==> src/rtl/div_unit_pkg.sv <==
// Shared constants for the execute-stage integer divider: funct3 codes,
// FSM state encoding and the default datapath width.
package div_unit_pkg;

    localparam int DU_XLEN = 64;

    typedef enum logic [2:0] {
        DIV_F3  = 3'b100,
        DIVU_F3 = 3'b101,
        REM_F3  = 3'b110,
        REMU_F3 = 3'b111
    } funct3_e;

    typedef enum logic [1:0] {
        IDLE = 2'd0,
        BUSY = 2'd1,
        DONE = 2'd2
    } state_e;

endpackage

==> src/rtl/div_unit_if.sv <==
// E-stage <-> divider bundle: the operation request from E and the
// stall/result path back toward the hazard unit and M.
interface div_unit_if #(
    parameter int XLEN = 64
);
    logic            startE;
    logic [2:0]      funct3E;
    logic            wordE;
    logic [XLEN-1:0] srcaE;
    logic [XLEN-1:0] srcbE;
    logic            killE;
    logic            stallreq;
    logic            done;
    logic [XLEN-1:0] result;

    modport master (
        output startE, funct3E, wordE, srcaE, srcbE, killE,
        input  stallreq, done, result
    );

    modport slave (
        input  startE, funct3E, wordE, srcaE, srcbE, killE,
        output stallreq, done, result
    );
endinterface

==> src/rtl/div_step.sv <==
// One radix-2 restoring iteration: shift {rem, quo} left, trial-subtract
// the divisor, keep the difference when it does not borrow.
module div_step #(
    parameter int XLEN = 64
) (
    input  logic [XLEN-1:0] i_rem,
    input  logic [XLEN-1:0] i_quo,
    input  logic [XLEN-1:0] i_divisor,
    output logic [XLEN-1:0] o_rem,
    output logic [XLEN-1:0] o_quo
);
    logic [XLEN:0] w_shift;
    logic [XLEN:0] w_diff;
    logic          w_borrow;

    // rem < divisor holds between steps, so bit XLEN of the difference is a true borrow
    assign w_shift  = {i_rem, i_quo[XLEN-1]};
    assign w_diff   = w_shift - {1'b0, i_divisor};
    assign w_borrow = w_diff[XLEN];

    assign o_rem = w_borrow ? w_shift[XLEN-1:0] : w_diff[XLEN-1:0];
    assign o_quo = {i_quo[XLEN-2:0], ~w_borrow};
endmodule

==> src/rtl/div_unit.sv <==
// Multi-cycle RV64M DIV/DIVU/REM/REMU (+W forms) with a stall request
// toward the hazard unit.
//   state | meaning
//   IDLE  | waiting for a divide in E; special cases resolve straight to DONE
//   BUSY  | one restoring iteration per cycle, E frozen
//   DONE  | result/done valid for one cycle, pipeline advances
module div_unit
    import div_unit_pkg::*;
#(
    parameter int XLEN = DU_XLEN
) (
    input  logic       clk,
    input  logic       rst,
    div_unit_if.slave  du
);
    localparam int HALF  = XLEN / 2;
    localparam int CNT_W = $clog2(XLEN + 1);
    localparam logic [CNT_W-1:0] CNT_FULL = CNT_W'(XLEN);
    localparam logic [CNT_W-1:0] CNT_HALF = CNT_W'(HALF);
    localparam logic [XLEN-1:0]  MIN_FULL = {1'b1, {(XLEN-1){1'b0}}};
    localparam logic [HALF-1:0]  MIN_HALF = {1'b1, {(HALF-1){1'b0}}};

    state_e            r_state, w_next_state;
    logic [CNT_W-1:0]  r_count;
    logic [XLEN-1:0]   r_rem, r_quo, r_divisor, r_result;
    logic              r_neg_q, r_neg_r, r_is_rem, r_word, r_done;

    logic              w_signed, w_is_rem, w_start, w_special, w_stallreq;
    logic              w_a_neg, w_b_neg, w_a_min, w_div_zero, w_ovf;
    logic [XLEN-1:0]   w_a_ext, w_b_ext, w_a_mag, w_b_mag, w_quo_init;
    logic [XLEN-1:0]   w_spec_raw, w_step_rem, w_step_quo, w_q_fix, w_r_fix;

    function automatic logic [XLEN-1:0] word_fix(input logic [XLEN-1:0] v, input logic w);
        return w ? {{HALF{v[HALF-1]}}, v[HALF-1:0]} : v;
    endfunction

    always_comb begin
        w_signed = 1'b0;
        w_is_rem = 1'b0;
        case (du.funct3E)
            DIV_F3:  w_signed = 1'b1;
            REM_F3:  begin w_signed = 1'b1; w_is_rem = 1'b1; end
            REMU_F3: w_is_rem = 1'b1;
            default: ;
        endcase
    end

    // Operand conditioning: W extension, magnitudes, special-case detection
    always_comb begin
        w_a_ext = du.srcaE;
        w_b_ext = du.srcbE;
        w_a_min = (du.srcaE == MIN_FULL);
        if (du.wordE) begin
            w_a_ext = {{HALF{w_signed & du.srcaE[HALF-1]}}, du.srcaE[HALF-1:0]};
            w_b_ext = {{HALF{w_signed & du.srcbE[HALF-1]}}, du.srcbE[HALF-1:0]};
            w_a_min = (du.srcaE[HALF-1:0] == MIN_HALF);
        end
        w_a_neg    = w_signed & w_a_ext[XLEN-1];
        w_b_neg    = w_signed & w_b_ext[XLEN-1];
        w_a_mag    = w_a_neg ? -w_a_ext : w_a_ext;
        w_b_mag    = w_b_neg ? -w_b_ext : w_b_ext;
        w_quo_init = du.wordE ? (w_a_mag << HALF) : w_a_mag;
        w_div_zero = (w_b_ext == '0);
        w_ovf      = w_signed & w_a_min & (w_b_ext == '1);
        w_special  = w_div_zero | w_ovf;
        if (w_div_zero)
            w_spec_raw = w_is_rem ? w_a_ext : '1;
        else
            w_spec_raw = w_is_rem ? '0 : w_a_ext;
    end

    div_step #(.XLEN(XLEN)) u_step (
        .i_rem     (r_rem),
        .i_quo     (r_quo),
        .i_divisor (r_divisor),
        .o_rem     (w_step_rem),
        .o_quo     (w_step_quo)
    );

    assign w_q_fix = r_neg_q ? -w_step_quo : w_step_quo;
    assign w_r_fix = r_neg_r ? -w_step_rem : w_step_rem;
    assign w_start = du.startE & ~du.killE;

    always_comb begin
        w_next_state = r_state;
        w_stallreq   = 1'b0;
        case (r_state)
            IDLE: begin
                if (w_start) begin
                    w_stallreq   = 1'b1;
                    w_next_state = w_special ? DONE : BUSY;
                end
            end
            BUSY: begin
                w_stallreq = 1'b1;
                if (r_count == CNT_W'(1))
                    w_next_state = DONE;
            end
            DONE:    w_next_state = IDLE;
            default: w_next_state = IDLE;
        endcase
        if (du.killE) begin
            w_next_state = IDLE;
            w_stallreq   = 1'b0;
        end
        if (rst)
            w_stallreq = 1'b0;
    end

    always_ff @(posedge clk) begin
        if (rst) begin
            r_state   <= IDLE;
            r_count   <= '0;
            r_rem     <= '0;
            r_quo     <= '0;
            r_divisor <= '0;
            r_result  <= '0;
            r_neg_q   <= 1'b0;
            r_neg_r   <= 1'b0;
            r_is_rem  <= 1'b0;
            r_word    <= 1'b0;
            r_done    <= 1'b0;
        end else begin
            r_state <= w_next_state;
            r_done  <= (w_next_state == DONE);
            if (du.killE) begin
                r_count <= '0;
            end else if (r_state == IDLE && w_start) begin
                r_rem     <= '0;
                r_quo     <= w_quo_init;
                r_divisor <= w_b_mag;
                r_neg_q   <= w_a_neg ^ w_b_neg;
                r_neg_r   <= w_a_neg;
                r_is_rem  <= w_is_rem;
                r_word    <= du.wordE;
                r_count   <= w_special ? '0 : (du.wordE ? CNT_HALF : CNT_FULL);
                if (w_special)
                    r_result <= word_fix(w_spec_raw, du.wordE);
            end else if (r_state == BUSY) begin
                r_rem   <= w_step_rem;
                r_quo   <= w_step_quo;
                r_count <= r_count - CNT_W'(1);
                if (r_count == CNT_W'(1))
                    r_result <= word_fix(r_is_rem ? w_r_fix : w_q_fix, r_word);
            end
        end
    end

    assign du.stallreq = w_stallreq;
    assign du.done     = r_done;
    assign du.result   = r_result;
endmodule

==> src/flat_wrapper.sv <==
// flat-port wrapper written by rule: the top's interface ports become plain ports
module div_unit_flat import div_unit_pkg::*;
#(
    parameter int XLEN = DU_XLEN
)
  (clk, rst, du_startE, du_funct3E, du_wordE, du_srcaE, du_srcbE, du_killE, du_stallreq, du_done, du_result);
  div_unit_if #(.XLEN(XLEN)) du_i ();
  input  logic clk;
  input  logic rst;
  input wire logic [$bits(du_i.startE)-1:0] du_startE;
  input wire logic [$bits(du_i.funct3E)-1:0] du_funct3E;
  input wire logic [$bits(du_i.wordE)-1:0] du_wordE;
  input wire logic [$bits(du_i.srcaE)-1:0] du_srcaE;
  input wire logic [$bits(du_i.srcbE)-1:0] du_srcbE;
  input wire logic [$bits(du_i.killE)-1:0] du_killE;
  output wire logic [$bits(du_i.stallreq)-1:0] du_stallreq;
  output wire logic [$bits(du_i.done)-1:0] du_done;
  output wire logic [$bits(du_i.result)-1:0] du_result;
  assign du_i.startE = du_startE;
  assign du_i.funct3E = du_funct3E;
  assign du_i.wordE = du_wordE;
  assign du_i.srcaE = du_srcaE;
  assign du_i.srcbE = du_srcbE;
  assign du_i.killE = du_killE;
  assign du_stallreq = du_i.stallreq;
  assign du_done = du_i.done;
  assign du_result = du_i.result;
  div_unit #(.XLEN(XLEN)) u_core (.clk(clk), .rst(rst), .du(du_i));
endmodule
==> config.mk <==
export PLATFORM = ihp-sg13g2
export DESIGN_NAME = div_unit_flat
export DESIGN_NICKNAME = d
export VERILOG_FILES = /design/src/rtl/div_unit_pkg.sv /design/src/rtl/div_unit_if.sv /design/src/rtl/div_step.sv /design/src/rtl/div_unit.sv /design/src/flat_wrapper.sv
export SDC_FILE = /design/constraint.sdc
export NUM_CORES = 1
export LEC_CHECK = 0
export ABC_AREA = 1
export ABC_CLOCK_PERIOD_IN_PS = 7700
export BUFFER_PORTS_ARGS = -buffer_cell sg13g2_buf_2
export CELL_PAD_IN_SITES_DETAIL_PLACEMENT = 1
export CELL_PAD_IN_SITES_GLOBAL_PLACEMENT = 1
export CORE_MARGIN = 22
export CORE_UTILIZATION = 51
export DETAILED_ROUTE_END_ITERATION = 10
export MAX_ROUTING_LAYER = Metal4
export PLACE_DENSITY_LB_ADDON = 0.1
export REMOVE_ABC_BUFFERS = 1
export SYNTH_ARGS = -nofsm -noshare
export SYNTH_HDL_FRONTEND = slang
export SYNTH_SLANG_ARGS = --single-unit
==> constraint.sdc <==
create_clock -name clk -period 7.7 [get_ports clk]
set_clock_uncertainty 0.1 [all_clocks]
set_input_delay 0.385 -clock clk [delete_from_list [all_inputs] [get_ports clk]]
set_output_delay 0.385 -clock clk [all_outputs]
set_load 0.05 [all_outputs]
After elaboration in Yosys (flattened, before gate mapping) --
Index checks and enable logic that the tools add are counted.
Word-level totals: input bits 136, register bits after elaboration 270
Cells by class: eq/ne operators 10, bitwise logic cells 11, add/sub/neg operators 6, mux-type cells 38, reductions and logical operators 11
Operator list (number):
- $mux W64 | 22
- $neg A64 Y64 | 4
- $eq A64 B64 Y1 const B | 2
- $sub A65 B64 Y65 | 1
- $logic_not A64 Y1 | 1
- $eq A32 B32 Y1 const B | 1
- $mux W7 | 4
- $eq A3 B3 Y1 const B | 3
- $mux W2 | 4
- $and A1 B1 Y1 | 7
- $eq A7 B1 Y1 const B | 1
- $sub A7 B1 Y7 const B | 1
- $mux W1 | 6
- $reduce_or A2 Y1 | 3
- $pmux W2 S2 | 1
- $reduce_and A2 Y1 | 2
- $reduce_and A4 Y1 | 1
- $reduce_bool A2 Y1 | 2
- $eq A2 B1 Y1 const B | 1
- $eq A2 B2 Y1 const B | 1
- $logic_not A2 Y1 | 1
- $ne A2 B1 Y1 const B | 1
- $not A1 Y1 | 2
- $pmux W1 S2 | 1
- 3 further kinds | 3

Longest topological paths before layout --
Gate-level depths: netlist of run 1.
depth after elaboration 13, depth in mapped cells 57, gate-level depth less buffers 57

Modules after synthesis --
Synthesis of run 1 repeated with hierarchy kept, for this count alone.
Second synthesis, totals: cell total of the unflattened synthesis 4046, area total of the unflattened synthesis 46193.5 um^2
Modules (own cells, without submodules):
- div_unit | cells an instance 3084, times used 1, area each 37921.8 um^2, seq. area each 13178.0 um^2
- div_step | cells an instance 962, times used 1, area each 8271.6 um^2, seq. area each 0.0 um^2

Least setup slack after synthesis of run 1 --
Ideal clock, no wire load.
path type input-to-reg, from input port du_srcaE[0], to register u_core.r_quo[61], cell stages on the path 53, slack 3.314 ns, arrival 4.161 ns, buffers on the path 1, path through buf_8 > inv_8 > nand3b_1 > or2_1 > nor2_1 > inv_2 > nor2_2 > nand2_2 > or2_1 > or2_2 > nor2_2 > nand2b_1 > nor2_2 > nand2b_2 > nor3_2 > nand2b_1 > nor2_2 > nand2b_1 > [17 not listed] > nand2_2 > nor2_2 > inv_2 > nor3_2 > nand2_2 > inv_4 > nand3_1 > nor2_2 > inv_2 > nor3_2 > nor2_2 > nor2_2 > nand2b_2 > a21oi_2 > xor2_1 > a21oi_2 > o21ai_1 > a21oi_1
On the way: word-level cells in the longest chain between the ends 5
Ends and longest elaborated chain:
- from (decl) | line flat_wrapper.sv:13 | input wire logic [$bits(du_i.srcaE)-1:0] du_srcaE;
- $mux W64 | line div_unit.sv:53 | if (du.wordE) begin
- $neg A64 Y64 | line div_unit.sv:60 | w_a_mag = w_a_neg ? -w_a_ext : w_a_ext;
- $mux W64 | line div_unit.sv:60
- $mux W64 | line div_unit.sv:62 | w_quo_init = du.wordE ? (w_a_mag << HALF) : w_a_mag;
- $mux W64 | line div_unit.sv:128 | end else if (r_state == IDLE && w_start) begin
- to (signal assigned) | line div_unit.sv:130 | r_quo <= w_quo_init;
- to (signal assigned) | line div_unit.sv:141 | r_quo <= w_step_quo;
- to (decl) | line div_unit.sv:25 | logic [XLEN-1:0] r_rem, r_quo, r_divisor, r_result;
Every way passes these cells. A chain may end at the register's enable or synchronous reset.

Worst setup path after layout of run 1 --
from register u_core.r_divisor[0], to register u_core.r_result[46], in the netlist u_core.du.result[46]
On the way: word-level cells in the longest chain between the ends 9, elaborated cells on any way between the ends 12
Ends and longest elaborated chain:
- from (decl) | line div_unit.sv:25
- from (signal assigned) | line div_unit.sv:131 | r_divisor <= w_b_mag;
- $sub A65 B64 Y65 (*) | line div_step.sv:18 | assign w_diff = w_shift - {1'b0, i_divisor};
- $mux W64 or $not A1 Y1 (tied branches) | line div_step.sv:21, div_step.sv:22
- $neg A64 Y64, on equally long branches | line div_unit.sv:81, div_unit.sv:80
- $mux W64, on equally long branches | line div_unit.sv:81, div_unit.sv:80
- $mux W64 (*) | line div_unit.sv:144 | r_result <= word_fix(r_is_rem ? w_r_fix : w_q_fix, r_word);
- $mux W64 (*) | line div_unit.sv:34 | return w ? {{HALF{v[HALF-1]}}, v[HALF-1:0]} : v;
- $mux W64 (*) | line div_unit.sv:143 | if (r_count == CNT_W'(1))
- $mux W64 (*) | line div_unit.sv:139 | end else if (r_state == BUSY) begin
- $mux W64 (*) | line div_unit.sv:128
- to (signal assigned) | line div_unit.sv:138 | r_result <= word_fix(w_spec_raw, du.wordE);
- to (signal assigned) | line div_unit.sv:144
- to (decl) | line div_unit.sv:25
Mark *: on every way between the ends. The rest lies on a longest branch, timed or not. The select of a mux whose other input is x is not followed.

==> summary.txt, run 1 <==
Power
  • Maximum VDD drop: 5760 µV
  • PwrDens: 78.1 nW/µm²
  • LEAKAGE: 2170 nW

STA
  • Final min period: 5950 ps
  • Slew Limit Headroom: 73.9%
  • Final setup viols: 0
  • Fin. max-slew vios: 0
  • Final Hold Fails: 0
  • FMAX: 168 MHz
  • Final Cycle Share: 77.2%
  • Setup WS post-layout: 1750 ps
  • Worst Hold Slack: 190 ps
  • Worst slew pin tran: 654 ps
  • RSZ-0062 raised after global routing: false
  • Max-fanout violation count: 0

Setup path
  • FF-to-FF End: u_core.du.result[46]
  • Crit path kind: reg -> reg
  • Max FO, Critical Path: 8
  • Critical path required time: 7750 ps
  • Reg2Reg Depth: 50
  • Crit path DAT: 6000 ps
  • R2r setup slk: 1750 ps
  • Worst path most repeated cell: nand2_1
  • CP Launch Type: register
  • Reg2reg start: u_core.r_divisor[0]
  • CP Capture Type: register
  • Slowest-stage cell, CP: nor2b_1
  • Crit path largest cell delay: 380 ps

Min path
  • HP Class: reg -> reg
  • Hold Crit Depth: 2
  • Hold Startpoint: u_core.du.result[59]
  • Hold Path Sink: u_core.du.result[59]

Die
  • Initial core utilization: 51.4%
  • # IOs: 202
  • Die Wd: 345 µm
  • DIE AREA: 119000 µm²
  • Rows: 79
  • Core area: 89700 µm²
  • Die Y: 345 µm
  • Tapcells inserted: 0

Placed design
  • Dpl hpwl: 111000 µm
  • Post-Place Worst Slack: 1610 ps
  • Placer Congestion: 0.640
  • Number of port buffers: 201

Global route
  • Largest net degree at the start of global routing: 9
  • GRT Overall Usage: 19.9%
  • Remaining Overflow, GRT: 0
  • Initial antenna violation count: 1
  • Vias in the first global route: 28300
  • Global-route wire length before repair: 201000 µm

Logic synthesis
  • Top cells by area, synth: dfrbpq_1, nand2_1, a21oi_1
  • Post-synthesis mux area share: 0%
  • Post-synthesis compound-gate area fraction: 22.3%
  • Largest family of logic cells by synthesized area: simple AND/OR/NAND/NOR gates
  • Mapped Cells: 4014
  • Post-synthesis sequential area ratio: 28.6%
  • Yosys reg bits: 269
  • Yosys warns: 1
  • Largest area contributor in the netlist: dfrbpq_1
  • XOR/XNOR Fraction of Synth Area: 5.57%
  • Primary FF master, synth: dfrbpq_1
  • Syn_area_per_cell: 11.5 µm²
  • Post-Synthesis Cell Area: 46100 µm²
  • Yosys cell types: 39
  • Area share of the largest cell type after synthesis: 28.6%
  • Simple-Gate Fraction of Synth Area: 30.4%

Clock network
  • CTS tree: built
  • Post-CTS Hold Buffers: 0
  • Cts repair resizes: 0
  • Clock Sinks: 269
  • Clock tree buffer depth: 3
  • H-tree depth: 3
  • Clk Latency, worst-skew pair: 290 ps
  • CTS clk-pin slew, worst paths: 30 ps
  • Setup Buffers After CTS: 0
  • TritonCTS buffer count: 43
  • Clock Tree Root: buf_16

Finish
  • Area grow syn2layout: 9.71%
  • Share of post-route cells with drive strength above 1: 8.77%
  • Register area: 13200 µm²
  • Multi-input gate area: 26900 µm²
  • Antenna fix cells: 0
  • Nets: 4611
  • Layout fillers: 7005

Drt
  • Post-route ant nets: 0
  • Routed length per instance: 29.5 µm
  • DR WL Metal3: 56300 µm
  • Initial drt markers: 1796
  • WL final: 132000 µm
  • Wl on Metal2: 69600 µm
  • Top Metal Used: Metal4
  • Pre-antenna DRT Iters: 5
  • Metal4 wire length: 6470 µm
  • Vias post-DR: 27700
  • DRC violations left: 0
  • Via density: 6.18

Flow run
  • Total of max-cap violations: 0

Outcome
  • Status: finished, final reports clean
-- per-layer routing --
metal,up-vias,track usage [%]
Metal5,-,-
Metal4,0,0.500
Metal3,821,21.9
Metal2,13000,36.8
Metal1,13900,-
-- through the flow --
step                      area, µm²  std cells  setup TNS (ps)  util (%)  power [W]
after floorplan               44500       3942         -149250         -    0.00234
final                         50600       4480               0      56.4    0.00395
after global placement        48400       4430               0      53.9    0.00252
after CTS                     50600       4480               0      56.4    0.00395
after detailed placement      48400       4430               0      53.9    0.00253
after global routing          50600       4480               0      56.4    0.00407
-- Yosys cell counts, types with 45 or more instances --
cell and number:
nand2_1 697, a21oi_1 507, nor2_1 433, inv_1 417, o21ai_1 413, dfrbpq_1 269, buf_1 245, nand3_1 204
xnor2_1 145, a22oi_1 91, nand2b_1 76, buf_8 45
-- area by class of cell --
type,instances,share of cell area [%]
multi-input cells,2968,53.1
flip-flops and latches,269,26.0
inverters,436,4.85
clock buffers,50,4.44
tie cells,269,3.86
repair buffers,488,7.72
-- placed cells by master, fill, tap and decap left out, types with 4 or more instances in the layout --
master,instances
inv_1,417
inv_2,8
nand2_2,28
nor2_1,433
nand3b_1,29
nor2_2,41
a21o_1,29
and2_1,31
nand2_1,697
a21oi_2,23
or2_1,4
nor3_1,38
and3_1,6
nand4_1,31
nor3_2,15
nor2b_2,5
inv_4,10
a21oi_1,507
tiehi,269
xor2_1,32
a22oi_1,91
o21ai_1,413
a221oi_1,18
buf_16,49
buf_1,287
xnor2_1,145
dfrbpq_1,269
nand3_1,204
nor2b_1,37
nand2b_2,9
buf_2,201
nand2b_1,76
nor4_1,24
-- critical path, delay by kind of cell, from the launching register on --
kind / cells / cell delay (ps)
AOI/OAI and AO/OA: 5 / 640
xor gates and xnor gates: 1 / 100
buffers and inverters: 7 / 1190
DFF: 1 / 180
and+or+nand+nor: 37 / 3580
-- how the worst max path moves through the flow --
stage | cells after the start | startpoint | to
after floorplan | 5 | du_killE | du_stallreq
after global placement | 51 | du_srcbE[3] | u_core.du.result[55]
after detailed placement | 51 | du_srcbE[2] | u_core.du.result[55]
after CTS | 50 | u_core.r_divisor[0] | u_core.du.result[46]
after global routing | 50 | u_core.r_divisor[0] | u_core.du.result[43]
final | 50 | u_core.r_divisor[0] | u_core.du.result[46]
-- cells by family (layout without fill, tap and decap cells) --
family          count (synthesis)  count (layout)
compound gates               1081            1081
xor+xnor                      177             177
buf+inv                       776             974
flops                         269             269
other cells                     1             269
simple gates                 1710            1710
-- flip-flops by register name, indices dropped and copies added (netlist names), 2 cells and up --
| register | cells |
|---|---|
| u_core.du.result | 64 |
| u_core.r_divisor | 64 |
| u_core.r_quo | 64 |
| u_core.r_rem | 64 |
| u_core.r_count | 7 |
| u_core.r_state | 2 |
-- power by group --
part	switching, W	internal [W]
sequential	0.0000266	0.00194
clock	0.000488	0.000935
combinational	0.000378	0.000185
total	0.000892	0.00306
No activity file was read; power rests on OpenSTA's default activity.
==> run 2, diff against run 1 <==
- ABC_CLOCK_PERIOD_IN_PS: 7700 -> 4920
- CORE_UTILIZATION: 51 -> 43
- clock period: 7.7 -> 4.92 ns (I/O delays scaled with it)
==> summary.txt, run 2 (synthesis gave the netlist of run 1 again) <==
Drt
  • Vias post-DR: 29000
  • Wl on Metal2: 76500 µm
  • WL final: 141000 µm
  • DR WL Metal3: 58000 µm
  • Initial drt markers: 1535
  • DRC violations left: 0
  • Via density: 5.84
  • Pre-antenna DRT Iters: 7
  • Post-route ant nets: 0
  • Routed length per instance: 28.3 µm
  • Metal4 wire length: 6070 µm

STA
  • Final min period: 5180 ps
  • Setup WS post-layout: -258 ps
  • Final Hold Fails: 0
  • Final Cycle Share: 105%
  • Worst slew pin tran: 882 ps
  • RSZ-0062 raised after global routing: true
  • Final TNS setup: -766 ps
  • Final setup viols: 4
  • Max-fanout violation count: 0
  • Slew Limit Headroom: 64.8%
  • Fin. max-slew vios: 0
  • FMAX: 193 MHz

Finish
  • Most common cell after layout, fill and taps aside: buf_1
  • Most frequent cells in the layout: buf_1, nand2_1, a21oi_1, o21ai_1, inv_1
  • Layout fillers: 8295
  • Fin util: 52.7%
  • Nets: 5093
  • Area grow syn2layout: 21.5%
  • Share of post-route cells with drive strength above 1: 13.0%
  • Antenna fix cells: 0

Clock network
  • Clock Sinks: 269
  • H-tree depth: 3
  • Post-CTS Hold Buffers: 0
  • Clock Tree Root: buf_16
  • Clock tree buffer depth: 3
  • Clk Latency, worst-skew pair: 280 ps
  • CTS clk-pin slew, worst paths: 30 ps
  • TritonCTS buffer count: 43
  • CTS tree: built

Die
  • DIE AREA: 138000 µm²
  • Tapcells inserted: 0
  • Rows: 86
  • # IOs: 202
  • Initial core utilization: 43.4%
  • Die Y: 372 µm
  • Die Wd: 372 µm
  • Core area: 106000 µm²

Global route
  • Vias in the first global route: 28800
  • GRT Overall Usage: 17.1%
  • Largest net degree at the start of global routing: 9
  • Initial antenna violation count: 2
  • Global-route wire length before repair: 201000 µm
  • Remaining Overflow, GRT: 0

Setup path
  • Crit path largest cell delay: 160 ps
  • CP Launch Type: input port
  • FF-to-FF End: u_core.du.result[51]
  • Reg2Reg Depth: 54
  • Crit path kind: in -> reg
  • CP Capture Type: register
  • Critical path required time: 4970 ps
  • Reg2reg start: u_core.r_divisor[0]
  • R2r setup slk: 180 ps
  • Crit path DAT: 5230 ps
  • Max FO, Critical Path: 3
  • Worst path most repeated cell: buf_1
  • Slowest-stage cell, CP: nand4_1

Min path
  • Hold Path Sink: u_core.r_divisor[7]
  • Hold Crit Depth: 3
  • Hold Startpoint: du_srcbE[7]
  • HP Class: in -> reg

Placed design
  • Placer Congestion: 0.631
  • Number of port buffers: 201
  • Dpl hpwl: 114000 µm

Power
  • PwrDens: 113 nW/µm²
  • LEAKAGE: 2880 nW
  • Maximum VDD drop: 3250 µV

Outcome
  • Violated checks: setup timing
  • Status: finished, violations left

Flow run
  • Total of max-cap violations: 0
[run 2: changes by cell type in the layout (fill, tap and decap cells not counted), moves of 18 or more]
cell,before,now
nand2_2,28,96
nand2_1,697,629
nor2_1,433,395
nor2_2,41,79
buf_8,1,25
buf_4,0,18
buf_16,49,67
a21oi_1,507,477
buf_2,201,236
buf_1,287,674
a21oi_2,23,53
[run 2: how the worst max path moves through the flow]
stage,start,end,depth (start not counted)
after global routing,du_srcbE[0],u_core.r_divisor[32],62
after global placement,du_srcaE[0],u_core.r_quo[61],53
final,du_srcbE[0],u_core.r_divisor[32],62
after detailed placement,du_srcbE[3],u_core.du.result[15],50
after floorplan,u_core.r_state[1],u_core.r_quo[32],7
after CTS,u_core.r_divisor[0],u_core.du.result[61],54
[run 2: routing by layer]
| layer | GRT usage [%] | up-vias | part of all wire, % |
|---|---|---|---|
| Metal4 | 0.279 | 0 | 4.3 |
| Metal1 | - | 14900 | - |
| Metal3 | 18.9 | 695 | 41 |
| Metal5 | - | - | 0 |
| Metal2 | 31.7 | 13400 | 54 |
[run 2: metrics by stage]
stage,std cells,hold WS (ps),total power (W),area (µm²),setup slack (ps)
after detailed placement,4710,185,0.00402,50700,-337
final,4962,88.0,0.00631,56000,-258
after global placement,4709,180,0.00401,50700,-39.1
after global routing,4962,29.6,0.00652,56000,-727
after floorplan,3942,176,0.00365,44500,-4640
after CTS,4762,17.8,0.00625,53000,2.54
[run 2: what timing repair did]
item / CTS / global route
setup buffers: 2 / 204
endpoints found under the hold margin: 0 / 0
setup endpoints to repair: 33 / 79
pin swaps: 8 / 93
resized for setup: 10 / 253
[run 2: report_power, final]
part           switching (W)  internal, W  total, W
registers          0.0000407      0.00304   0.00308
clock network       0.000773      0.00146   0.00224
logic               0.000638     0.000359  0.000998
[run 2: worst max-delay path: cells and delay by family]
family                 cells  cell delay [ps]
buffers and inverters     35             2540
AND/OR/NAND/NOR           25             2190
XOR/XNOR                   1              100
AO/OA/AOI/OAI              1               90
[run 2: layout make-up]
type / instances / area, µm² / area share, %
Tie cell: 269 / 1950 / 3.48
Multi-Input combinational cell: 2968 / 27500 / 49.1
Sequential cell: 269 / 13200 / 23.5
Timing Repair Buffer: 970 / 8680 / 15.5
Inverter: 436 / 2490 / 4.45
Clock buffer: 50 / 2250 / 4.01
==> run 3, diff against run 2 <==
- ABC_AREA: 1 -> unset
- CORE_UTILIZATION: 43 -> 40
- PLACE_DENSITY_LB_ADDON: 0.1 -> 0.25
==> summary.txt, run 3 <==
Outcome
  • Status: finished, final reports clean

Setup path
  • R2r setup slk: 570 ps
  • Crit path kind: reg -> reg
  • FF-to-FF End: u_core.du.result[32]
  • Max FO, Critical Path: 7
  • Reg2Reg Depth: 21
  • Crit path largest cell delay: 350 ps
  • Crit path DAT: 4410 ps
  • Slowest-stage cell, CP: a221oi_1
  • CP Capture Type: register
  • Critical path required time: 4980 ps
  • Critical path cell sequence: nand2b_2, a221oi_1, o21ai_1, o21ai_1, a221oi_1, o21ai_1, a221oi_1, a21o_1, and4_1, nand3_1, nor2b_1, nand3_1, o21ai_1, xnor2_1, nand2_1, o21ai_1, a21o_1, buf_1, a221oi_1, o21ai_1, and2_1
  • CP Launch Type: register
  • Worst path most repeated cell: o21ai_1
  • Reg2reg start: u_core.r_divisor[37]

Logic synthesis
  • Syn_area_per_cell: 12.1 µm²
  • Mapped Cells: 4039
  • Yosys warns: 1
  • Primary FF master, synth: dfrbpq_1
  • Post-Synthesis Cell Area: 48700 µm²
  • Yosys reg bits: 269
  • Top cells by area, synth: dfrbpq_1, o21ai_1, xnor2_1
  • Yosys cell types: 41
  • Most common cell in the netlist: nor2_1
  • Area share of the largest cell type after synthesis: 27.1%
  • Post-synth top cells: nor2_1, buf_1, o21ai_1, a21oi_1, nand2_1
  • Post-synthesis sequential area ratio: 27.1%
  • Largest area contributor in the netlist: dfrbpq_1

Drt
  • Post-route ant nets: 0
  • DRC violations left: 0
  • Routed length per instance: 33.4 µm
  • Vias post-DR: 27800
  • Wl on Metal2: 72700 µm
  • Via density: 6.36
  • Metal4 wire length: 4900 µm
  • WL final: 146000 µm
  • DR WL Metal3: 68000 µm
  • Initial drt markers: 1592
  • Pre-antenna DRT Iters: 5

STA
  • RSZ-0062 raised after global routing: false
  • Slew Limit Headroom: 65.6%
  • FMAX: 230 MHz
  • Final min period: 4350 ps
  • Final setup viols: 0
  • Final Cycle Share: 88.4%
  • Max-fanout violation count: 0
  • Setup WS post-layout: 572 ps
  • Worst slew pin tran: 862 ps
  • Fin. max-slew vios: 0
  • Final Hold Fails: 0

Placed design
  • Post-Place Worst Slack: 409 ps
  • Placer Congestion: 0.665
  • Number of port buffers: 201
  • Dpl hpwl: 121000 µm

Die
  • Rows: 92
  • Tapcells inserted: 0
  • Initial core utilization: 40.2%
  • Core area: 121000 µm²
  • # IOs: 202
  • Die Wd: 393 µm
  • DIE AREA: 154000 µm²
  • Die Y: 393 µm

Finish
  • Share of post-route cells with drive strength above 1: 6.99%
  • Fin util: 43.5%
  • Most common cell after layout, fill and taps aside: nor2_1
  • Most frequent cells in the layout: nor2_1, o21ai_1, a21oi_1, nand2_1, buf_1
  • Area grow syn2layout: 8.21%
  • Nets: 4492

Min path
  • Hold Path Sink: u_core.r_divisor[0]
  • Hold Startpoint: du_srcbE[0]
  • Hold Crit Depth: 3
  • HP Class: in -> reg

Flow run
  • Total of max-cap violations: 0

Global route
  • Global-route wire length before repair: 215000 µm
  • Largest net degree at the start of global routing: 9
  • Vias in the first global route: 29000
  • Remaining Overflow, GRT: 0
  • Initial antenna violation count: 1
  • GRT Overall Usage: 16.6%

Clock network
  • CTS clk-pin slew, worst paths: 30 ps
  • Cts repair resizes: 0
  • Clk Latency, worst-skew pair: 280 ps
  • CTS tree: built
  • Setup Buffers After CTS: 0
  • Post-CTS Hold Buffers: 0
  • Clock Tree Root: buf_16
  • H-tree depth: 3
  • Clock tree buffer depth: 3
  • Clock Sinks: 269
  • TritonCTS buffer count: 43

Power
  • PwrDens: 118 nW/µm²
  • LEAKAGE: 4070 nW
  • Maximum VDD drop: 3150 µV
==> run 3: metrics by stage <==
| step | power, W | std cells | TNS [ps] | area (µm²) | hold slack [ps] |
|---|---|---|---|---|---|
| finish | 0.00622 | 4362 | 0 | 52700 | 91.2 |
| global placement | 0.00396 | 4311 | 0 | 50400 | 176 |
| detailed placement | 0.00397 | 4311 | 0 | 50400 | 184 |
| global route | 0.00641 | 4362 | 0 | 52700 | 49.5 |
| floorplan | 0.00363 | 3743 | -584070 | 45900 | 192 |
| CTS | 0.00622 | 4361 | 0 | 52700 | 37.8 |
==> run 3: kinds of logic after synthesis <==
group	Yosys count	synth area share, %
AO/OA/AOI/OAI	1048	21.3
multiplexers	15	0.559
other	1	0.0149
flip-flops	269	27.1
buffers and inverters	722	11.6
AND/OR/NAND/NOR	1620	28.7
XOR/XNOR	364	10.9
==> run 3: per-layer routing <==
layer | up-vias | global-route usage [%] | share of wire (%)
Metal3 | 635 | 20.4 | 47
Metal5 | - | - | 0
Metal2 | 13100 | 28.1 | 50
Metal1 | 14100 | - | -
Metal4 | 0 | 0.226 | 3.4
==> run 3: report_power, final <==
part	switching [W]	internal [W]
clock network	0.000791	0.00146
logic	0.000566	0.000308
registers	0.0000552	0.00303
total	0.00141	0.00481
==> run 3: final cells by class <==
cell class / instances / area [µm²]
sequential: 269 / 13200
clock buffer: 50 / 2250
tie: 269 / 1950
timing repair buffer: 568 / 4560
inverter: 158 / 865
fill: 9141 / 68500
multi-input combinational: 3047 / 29900
antenna: 1 / 5.44
==> run 3: worst max-delay path: cells and delay by family (launching register included) <==
family          cells  cell delay (ps)
simple gates        7             1450
compound gates     12             2070
flops               1              270
xor+xnor            1              120
buf+inv             1              180
==> run 3: worst max path at each step <==
stage / startpoint / to / slack [ps] / cells after the start
floorplan: u_core.r_state[1] / u_core.du.result[62] / -4380 / 6
global placement: du_srcbE[1] / u_core.du.result[32] / 620 / 21
detailed placement: du_srcbE[1] / u_core.du.result[11] / 410 / 22
CTS: u_core.r_divisor[37] / u_core.du.result[32] / 600 / 21
global route: u_core.r_divisor[4] / u_core.du.result[62] / 170 / 22
finish: u_core.r_divisor[37] / u_core.du.result[32] / 570 / 21
